--- src/rtl/serial_adder_if.sv ---
// Handshake and operand/result bundle for the bit-serial adder.
// The master issues operations; the slave (the adder) returns busy/done and the result.
interface serial_adder_if #(
  parameter int WIDTH = 8
);
  logic             start;
  logic [WIDTH-1:0] a;
  logic [WIDTH-1:0] b;
  logic             c_in;
  logic             busy;
  logic             done;
  logic [WIDTH-1:0] sum;
  logic             c_out;

  modport master (
    output start, a, b, c_in,
    input  busy, done, sum, c_out
  );

  modport slave (
    input  start, a, b, c_in,
    output busy, done, sum, c_out
  );
endinterface

--- src/rtl/serial_adder.sv ---
// Bit-serial WIDTH-bit adder. A single full-adder cell consumes one operand
// bit per clock, LSB first, with the running carry held in a flip-flop.
// Operation: IDLE/DONE accepts start -> RUN for WIDTH cycles -> DONE (one-cycle
// done pulse). The result registers hold their value until the next completion.
module serial_adder #(
  parameter int WIDTH = 8
) (
  input  logic            clk,
  input  logic            rst_n,
  serial_adder_if.slave   bus
);

  localparam int CNT_W = $clog2(WIDTH + 1);
  localparam logic [CNT_W-1:0] LAST_BIT = CNT_W'(WIDTH - 1);

  typedef enum logic [1:0] {
    IDLE = 2'd0,
    RUN  = 2'd1,
    DONE = 2'd2
  } state_t;

  state_t           state_q, state_d;
  logic [WIDTH-1:0] a_sr, b_sr, acc;
  logic             cy;
  logic [CNT_W-1:0] cnt;
  logic [WIDTH-1:0] sum_q;
  logic             c_out_q;

  logic             load, shift, finish;
  logic             fa_sum, fa_carry;
  logic [WIDTH-1:0] acc_next;

  // Full-adder cell: gate-level sum and majority carry on the current bit pair.
  assign fa_sum   = a_sr[0] ^ b_sr[0] ^ cy;
  assign fa_carry = (a_sr[0] & b_sr[0]) | (a_sr[0] & cy) | (b_sr[0] & cy);

  // New sum bit enters at the MSB so that after WIDTH shifts bit 0 sits at the LSB.
  assign acc_next = {fa_sum, acc[WIDTH-1:1]};

  // State register.
  always_ff @(posedge clk or negedge rst_n) begin
    // NOTE: sequential state uses non-blocking assignments so every register
    // samples pre-edge values regardless of statement order.
    if (!rst_n) state_q <= IDLE;
    else        state_q <= state_d;
  end

  // Next-state and datapath control decode.
  always_comb begin
    // NOTE: every output of this block is defaulted first so no path leaves a
    // signal unassigned, which would otherwise infer a latch.
    state_d = state_q;
    load    = 1'b0;
    shift   = 1'b0;
    finish  = 1'b0;
    unique case (state_q)
      IDLE: begin
        if (bus.start) begin
          load    = 1'b1;
          state_d = RUN;
        end
      end
      RUN: begin
        shift = 1'b1;
        if (cnt == LAST_BIT) begin
          finish  = 1'b1;
          state_d = DONE;
        end
      end
      DONE: begin
        // Back-to-back: a start seen during the done pulse reloads immediately.
        if (bus.start) begin
          load    = 1'b1;
          state_d = RUN;
        end else begin
          state_d = IDLE;
        end
      end
      default: state_d = IDLE;
    endcase
  end

  // Operand shift registers, running carry, bit counter and accumulator.
  always_ff @(posedge clk or negedge rst_n) begin
    // NOTE: the working registers are reset too, so an aborted operation
    // leaves no stale partial result behind.
    if (!rst_n) begin
      a_sr <= '0;
      b_sr <= '0;
      cy   <= 1'b0;
      cnt  <= '0;
      acc  <= '0;
    end else if (load) begin
      a_sr <= bus.a;
      b_sr <= bus.b;
      cy   <= bus.c_in;
      cnt  <= '0;
    end else if (shift) begin
      a_sr <= {1'b0, a_sr[WIDTH-1:1]};
      b_sr <= {1'b0, b_sr[WIDTH-1:1]};
      cy   <= fa_carry;
      cnt  <= cnt + CNT_W'(1);
      acc  <= acc_next;
    end
  end

  // Result registers: updated only on the final RUN edge, held otherwise.
  always_ff @(posedge clk or negedge rst_n) begin
    if (!rst_n) begin
      sum_q   <= '0;
      c_out_q <= 1'b0;
    end else if (finish) begin
      sum_q   <= acc_next;
      c_out_q <= fa_carry;
    end
  end

  assign bus.busy  = (state_q == RUN);
  assign bus.done  = (state_q == DONE);
  assign bus.sum   = sum_q;
  assign bus.c_out = c_out_q;

endmodule

--- src/flat_wrapper.sv ---
// flat-port wrapper written by rule: the top's interface ports become plain ports
module serial_adder_flat 
#(
  parameter int WIDTH = 8
)
  (clk, rst_n, bus_start, bus_a, bus_b, bus_c_in, bus_busy, bus_done, bus_sum, bus_c_out);
  serial_adder_if #(.WIDTH(WIDTH)) bus_i ();
  input  logic clk;
  input  logic rst_n;
  input wire logic [$bits(bus_i.start)-1:0] bus_start;
  input wire logic [$bits(bus_i.a)-1:0] bus_a;
  input wire logic [$bits(bus_i.b)-1:0] bus_b;
  input wire logic [$bits(bus_i.c_in)-1:0] bus_c_in;
  output wire logic [$bits(bus_i.busy)-1:0] bus_busy;
  output wire logic [$bits(bus_i.done)-1:0] bus_done;
  output wire logic [$bits(bus_i.sum)-1:0] bus_sum;
  output wire logic [$bits(bus_i.c_out)-1:0] bus_c_out;
  assign bus_i.start = bus_start;
  assign bus_i.a = bus_a;
  assign bus_i.b = bus_b;
  assign bus_i.c_in = bus_c_in;
  assign bus_busy = bus_i.busy;
  assign bus_done = bus_i.done;
  assign bus_sum = bus_i.sum;
  assign bus_c_out = bus_i.c_out;
  serial_adder #(.WIDTH(WIDTH)) u_core (.clk(clk), .rst_n(rst_n), .bus(bus_i));
endmodule
--- config.mk ---
export PLATFORM = asap7
export DESIGN_NAME = serial_adder_flat
export DESIGN_NICKNAME = d
export VERILOG_FILES = /design/src/rtl/serial_adder_if.sv /design/src/rtl/serial_adder.sv /design/src/flat_wrapper.sv
export SDC_FILE = /design/constraint.sdc
export NUM_CORES = 1
export LEC_CHECK = 0
export ABC_AREA = 0
export BUFFER_PORTS_ARGS = -buffer_cell BUFx2_ASAP7_75t_R
export CORE_UTILIZATION = 58
export CORNER = TC
export CTS_BUF_LIST = BUFx16f_ASAP7_75t_R
export CTS_CLUSTER_SIZE = 12
export DETAILED_ROUTE_END_ITERATION = 7
export HOLD_SLACK_MARGIN = 2.0
export PLACE_DENSITY = 0.88
export SYNTH_ARGS = -nofsm -noshare
export SYNTH_HDL_FRONTEND = slang
export SYNTH_SLANG_ARGS = --single-unit
--- constraint.sdc ---
# times in ps, capacitances in fF
create_clock -name clk -period 260 [get_ports clk]
set_input_delay 26 -clock clk [delete_from_list [all_inputs] [get_ports clk]]
set_output_delay 26 -clock clk [all_outputs]
set_load 2 [all_outputs]
==> impl_metrics.yaml, run 1 <==
setup_path:
  cp.required_ps: 234
  crit_family: "flip-flops"
  critPathLaunchType: "flip-flop"
  arrival_ps: 225
  crit_buf_inv: 2
  cp-end-kind: "output pin"
  cp_slowest_cell: "DFFASRHQNx1"
  cp_max_fo: 26
  worstPathCellList: "BUFx3 -> AND2x2 -> BUFx2"
  path_class: "reg -> out"
  reg2reg_slack_ps: 30
  cpPeakStageDelay_ps: 77
sta:
  finalSetupTns_ps: 0
  setup_viol: 0
  skew_ps: 2.21
  max_freq_mhz: 3980
  rsz0062_at_grt: "no"
  hold_viol_final: 0
  worst_slew_pin_slew_ps: 180
  final_max_slew_viol_count: 0
  min_period_ps: 251
  relSlewSlack_pct: 43.8
  layout_worst_path_cycle_share_pct: 96.7
global_route:
  grt_start_max_net_pins: 40
  grt_pass1_wl_um: 938
  globalRouteTotalUtil_pct: 8.37
  grtUsagem4_pct: 2.39
  grtUsagem3_pct: 16.3
  m2_usage_pct: 19.1
  grt_pass1_vias: 1944
  grt.overflow.total: 0
  grt-busiest-layer: "M2"
routing:
  avgRoutedWirePerCell_um: 1.72
  antenna_left: 0
  drt_iter0_drc: 36
  finalWirelength_um: 551
  drcViolationCount: 0
  vias_per_cell: 6.72
  drtPass1Iterations: 4
  vias: 2151
yosys:
  synthTopCellsByArea: "DFFASRHQNx1 (48%), AO31x2 (8.3%), AND3x1 (6.2%), AOI21x1 (6.0%), INVx1 (4.0%)"
  synth_cell_types: 28
  yosys.area.top_type: "DFFASRHQNx1"
  ys_warn_count: 1
  synth.top_cell.area_share_pct: 47.9
  avgSynthCellArea_um2: 0.157
  synth_area_um2: 30.9
  postSynthCellCount: 197
  ys_seq_area_share_pct: 47.9
  ys_ff_latch: 39
clock_network:
  numCtsBuffers: 5
  ctsHoldBuffers: 0
  ctsRootBufferMaster: "BUFx16f"
  worstSkewPairLatency_ps: 40
  cts.sinks: 39
  htree_num_levels: 2
  cts_tree: "done"
  clockBufferDepth: 2
  clk_pin_slew_ps: 10
cells_and_area:
  antenna_cells: 0
  final_area_um2: 37.8
  postLayoutCoreUtil_pct: 74.4
  regArea_um2: 14.8
  nets: 288
  nFillCells: 244
  multiInputGateArea_um2: 13.0
  layout_common_cells: "DFFASRHQNx1 (39), TIEHIx1 (39), BUFx2 (30)"
  drive_gt1_share_pct: 28.0
  syn2layout_area_growth_pct: 22.3
floorplan:
  die_area_um2: 86.4
  ios: 31
  core_area_um2: 50.8
  die_w_um: 9.30
  rows: 26
  start_util_pct: 60.8
  die_h_um: 9.30
power:
  power_w: 0.00108
  p_leak_nw: 24.7
  ir_worst_vdd_v: 0.00709
  powerDensity_nw_per_um2: 28700
placement:
  dpl.hpwl_um: 386
  place_congestion: 0.541
  port_buffers: 30
  placed_cell_area_um2: 35.9
outcome:
  status: "complete, no violations"
flow_run:
  maxCapViolCount: 0
min_path:
  hp-class: "in -> reg"
[layout make-up]
cell class,instances,area share (%)
Clock buffer,5,4.25
Timing Repair Buffer,43,9.11
Tie cell,39,4.52
Sequential cell,39,39.1
Clock inverter,3,0.502
Multi-Input combinational cell,108,34.5
Tap cell,52,4.01
Inverter,31,3.98
[sequential cells by signal (all words and copies together) (netlist names)]
register / flops
u_core.state_q: 2
u_core.bus.sum: 8
u_core.a_sr: 8
u_core.b_sr: 8
u_core.cnt: 4
u_core.bus.c_out: 1
u_core.cy: 1
u_core.acc: 7
[power breakdown]
part	internal, W	switching, W	leakage [nW]
combinational	0.000239	0.000266	14.9
sequential	0.000310	0.0000587	7.05
clock	0.000136	0.0000728	2.74
[Yosys cell counts]
| cell | instances |
|---|---|
| AND2x2 | 1 |
| OA21x2 | 1 |
| OA211x2 | 4 |
| BUFx3 | 5 |
| NOR3x1 | 1 |
| OR4x1 | 1 |
| INVx1 | 28 |
| AOI221x1 | 3 |
| INVx8 | 1 |
| AO21x1 | 9 |
| AO31x2 | 11 |
| INVx2 | 2 |
| TIEHIx1 | 1 |
| OR3x2 | 1 |
| FAx1 | 1 |
| AOI21x1 | 16 |
| AND4x2 | 1 |
| OAI21x1 | 3 |
| NAND2x1 | 4 |
| BUFx6f | 2 |
| AO221x1 | 3 |
| OR3x1 | 12 |
| OA31x2 | 2 |
| DFFASRHQNx1 | 39 |
| BUFx2 | 11 |
| AND5x1 | 9 |
| AND3x1 | 22 |
| NOR2x1 | 3 |
[kinds of logic (layout without fill, tap and decap cells)]
kind of cell / Yosys count / in the layout / share of synthesized area, %
AO/OA/AOI/OAI: 52 / 52 / 24.7
buffers and inverters: 49 / 82 / 9.77
AND/OR/NAND/NOR: 55 / 55 / 16.9
flip-flops: 39 / 39 / 47.9
adder cells (fa/ha/maj): 1 / 1 / 0.661
other: 1 / 39 / 0.142
[worst min-delay path, stage by stage]
cell and delay [ps]:
BUFx2 16, NOR2x1 10, AOI221x1 11
[worst paths after layout]
kind / startpoint / to / cells past startpoint
hold / removal: bus_c_in / u_core.cy$_DFFE_PN0P_ / 3
hold reg to reg: u_core.acc[1]$_DFFE_PN0P_ / u_core.acc[1]$_DFFE_PN0P_ / 1
min in group asynchronous: rst_n / u_core.acc[3]$_DFFE_PN0P_ / 1
max in group asynchronous: rst_n / u_core.b_sr[3]$_DFFE_PN0P_ / 1
setup / recovery: u_core.state_q[0]$_DFFE_PN0P_ / bus_done / 3
setup reg to reg: u_core.state_q[0]$_DFFE_PN0P_ / u_core.cnt[3]$_DFFE_PN0P_ / 5
[routing by layer]
layer  vias up  wire (µm)
M7           -          0
M6           0          0
M5           0         26
M4          28         60
M3         157        272
M2        1179        192
M1         787          -
[metrics by stage]
stage	cells	hold slack, ps	setup WS, ps
after global routing	320	11.3	2.56
final	320	11.8	8.62
after CTS	320	11.1	14.2
after floorplan	235	4.84	40.8
after detailed placement	311	53.7	37.2
after global placement	311	52.8	41.5
[timing repair]
action | 4_1_cts | 5_1_grt
endpoints found under the setup margin | 1 | 0
gates resized for setup | 1 | 0
setup buffers | 1 | 0
endpoints found under the hold margin | 0 | 0
No activity file was read; power rests on OpenSTA's default activity.
==> run 2, diff against run 1 <==
Settings changed: SETUP_SLACK_MARGIN set to 50.0.
==> impl_metrics.yaml, run 2 (same netlist as run 1, synthesis figures left out) <==
outcome:
  status: "complete, no violations"
clock_network:
  htree_num_levels: 2
  cts_tree: "done"
  cts.sinks: 39
  ctsRootBufferMaster: "BUFx16f"
  clk_pin_slew_ps: 11
  worstSkewPairLatency_ps: 40
  clockBufferDepth: 2
  ctsHoldBuffers: 0
  numCtsBuffers: 5
setup_path:
  cp.required_ps: 282
  arrival_ps: 238
  worstPathCellList: "OR3x1 -> OR4x1 -> BUFx6f -> INVx8 -> OR3x2"
  path_class: "reg -> reg"
  cp_max_fo: 5
  cp_slowest_cell: "DFFASRHQNx1"
  critPathLaunchType: "flip-flop"
  cp-end-kind: "flip-flop"
  cpPeakStageDelay_ps: 64
placement:
  dp_slack_ps: 28.2
  port_buffers: 30
  place_congestion: 0.528
  dpl.hpwl_um: 408
power:
  p_int_w: 0.000756
  seqPwrFrac_pct: 30.8
  p_sw_w: 0.000438
  combPwrFrac_pct: 52.1
  ir_worst_vdd_v: 0.00658
  powerDensity_nw_per_um2: 29400
  switching_share_pct: 36.7
  clock_power_share_pct: 17.1
  p_leak_nw: 30.1
floorplan:
  die_h_um: 9.30
  ios: 31
  start_util_pct: 60.8
  die_w_um: 9.30
  core_area_um2: 50.8
  die_area_um2: 86.4
  rows: 26
flow_run:
  maxCapViolCount: 0
routing:
  wl_m3_um: 381
  finalWirelength_um: 715
  drtPass1Iterations: 4
  antenna_left: 0
  drcViolationCount: 0
  wl_m2_um: 207
  vias: 2366
  wl_m4_um: 94
  vias_per_cell: 7.00
  avgRoutedWirePerCell_um: 2.12
  drt_iter0_drc: 51
cells_and_area:
  layout_common_cells: "DFFASRHQNx1 (39), TIEHIx1 (39), BUFx2 (30)"
  nFillCells: 192
  drive_gt1_share_pct: 34.3
  nets: 307
  syn2layout_area_growth_pct: 31.5
  antenna_cells: 0
min_path:
  hp-class: "in -> reg"
global_route:
  grt.overflow.total: 0
  globalRouteTotalUtil_pct: 10.3
  grt_pass1_vias: 2169
  grt_start_max_net_pins: 40
  grt_pass1_wl_um: 1100
sta:
  fin_ws_ps: 43.6
  setup_viol: 0
  max_freq_mhz: 4620
  skew_ps: 2.57
  finalSetupTns_ps: 0
  min_period_ps: 216
  hold_viol_final: 0
  worst_slew_pin_slew_ps: 178
  rsz0062_at_grt: "yes"
  layout_worst_path_cycle_share_pct: 83.2
  relSlewSlack_pct: 44.3
  final_max_slew_viol_count: 0
[run 2: changes by cell type in the layout (fill, tap and decap cells not counted), sizes merged]
| cell | previous run | this run |
|---|---|---|
| INV | 34 | 33 |
| BUF | 48 | 67 |
[run 2: worst max-delay path, delay by kind of cell (launching register included)]
kind / cells / cell delay [ps]
and+or+nand+nor: 3 / 99
buffers and inverters: 2 / 35
DFF: 1 / 64
[run 2: path summary, 6_finish.rpt]
kind,start,endpoint,slack (ps),depth (start not counted)
worst max-delay path,u_core.cnt[1]$_DFFE_PN0P_,u_core.cnt[3]$_DFFE_PN0P_,44,5
worst min-delay path,bus_a[1],u_core.a_sr[1]$_DFFE_PN0P_,11,3
worst max register to register,u_core.cnt[1]$_DFFE_PN0P_,u_core.cnt[3]$_DFFE_PN0P_,44,5
worst min register to register,u_core.bus.c_out$_DFFE_PN0P_,u_core.bus.c_out$_DFFE_PN0P_,59,1
max in group asynchronous,rst_n,u_core.b_sr[2]$_DFFE_PN0P_,205,1
min in group asynchronous,rst_n,u_core.acc[1]$_DFFE_PN0P_,13,1
[run 2: routing by layer]
metal | part of all wire, % | vias to the layer above | global-route usage, %
M5 | 4.3 | 0 | 3.96
M3 | 53 | 229 | 22.4
M7 | 0 | - | 0
M6 | 0 | 0 | 0
M2 | 29 | 1280 | 20.4
M4 | 13 | 33 | 3.14
M1 | - | 824 | -
[run 2: area by class of cell]
class	instances	area, µm²	area share (%)
clock inverters	2	0.117	0.287
well taps	52	1.52	3.73
tie cells	39	1.71	4.20
inverters	31	1.55	3.80
repair buffers	62	6.14	15.1
flip-flops and latches	39	14.8	36.4
multi-input cells	108	13.2	32.5
clock buffers	5	1.60	3.95
[run 2: repair_timing]
item / 4_1_cts / 5_1_grt
endpoints found under the setup margin: 30 / 29
setup buffers: 12 / 4
cloned: 3 / 1
gates resized for setup: 28 / 5
pin swaps: 8 / 6
[run 2: through the flow]
| step | utilization, % | total power, W | cell area, µm² | cells | hold WS (ps) |
|---|---|---|---|---|---|
| final | 80.0 | 0.00119 | 40.6 | 338 | 10.9 |
| after global routing | 80.0 | 0.00122 | 40.6 | 338 | 11.4 |
| after CTS | 78.7 | 0.00115 | 40.0 | 333 | 11.9 |
| after detailed placement | 70.5 | 0.000870 | 35.8 | 311 | 54.8 |
| after global placement | 70.5 | 0.000856 | 35.8 | 311 | 53.5 |
| after floorplan | - | 0.000791 | 32.5 | 235 | 4.84 |
[run 2: power by group through the flow]
| stage | clock [W] | sequential [W] | combinational, W |
|---|---|---|---|
| after floorplan | 0 | 0.000362 | 0.000429 |
| after global placement | 0 | 0.000369 | 0.000488 |
| after detailed placement | 0 | 0.000372 | 0.000498 |
| after CTS | 0.000205 | 0.000366 | 0.000584 |
| after global routing | 0.000210 | 0.000372 | 0.000641 |
| final | 0.000205 | 0.000367 | 0.000622 |
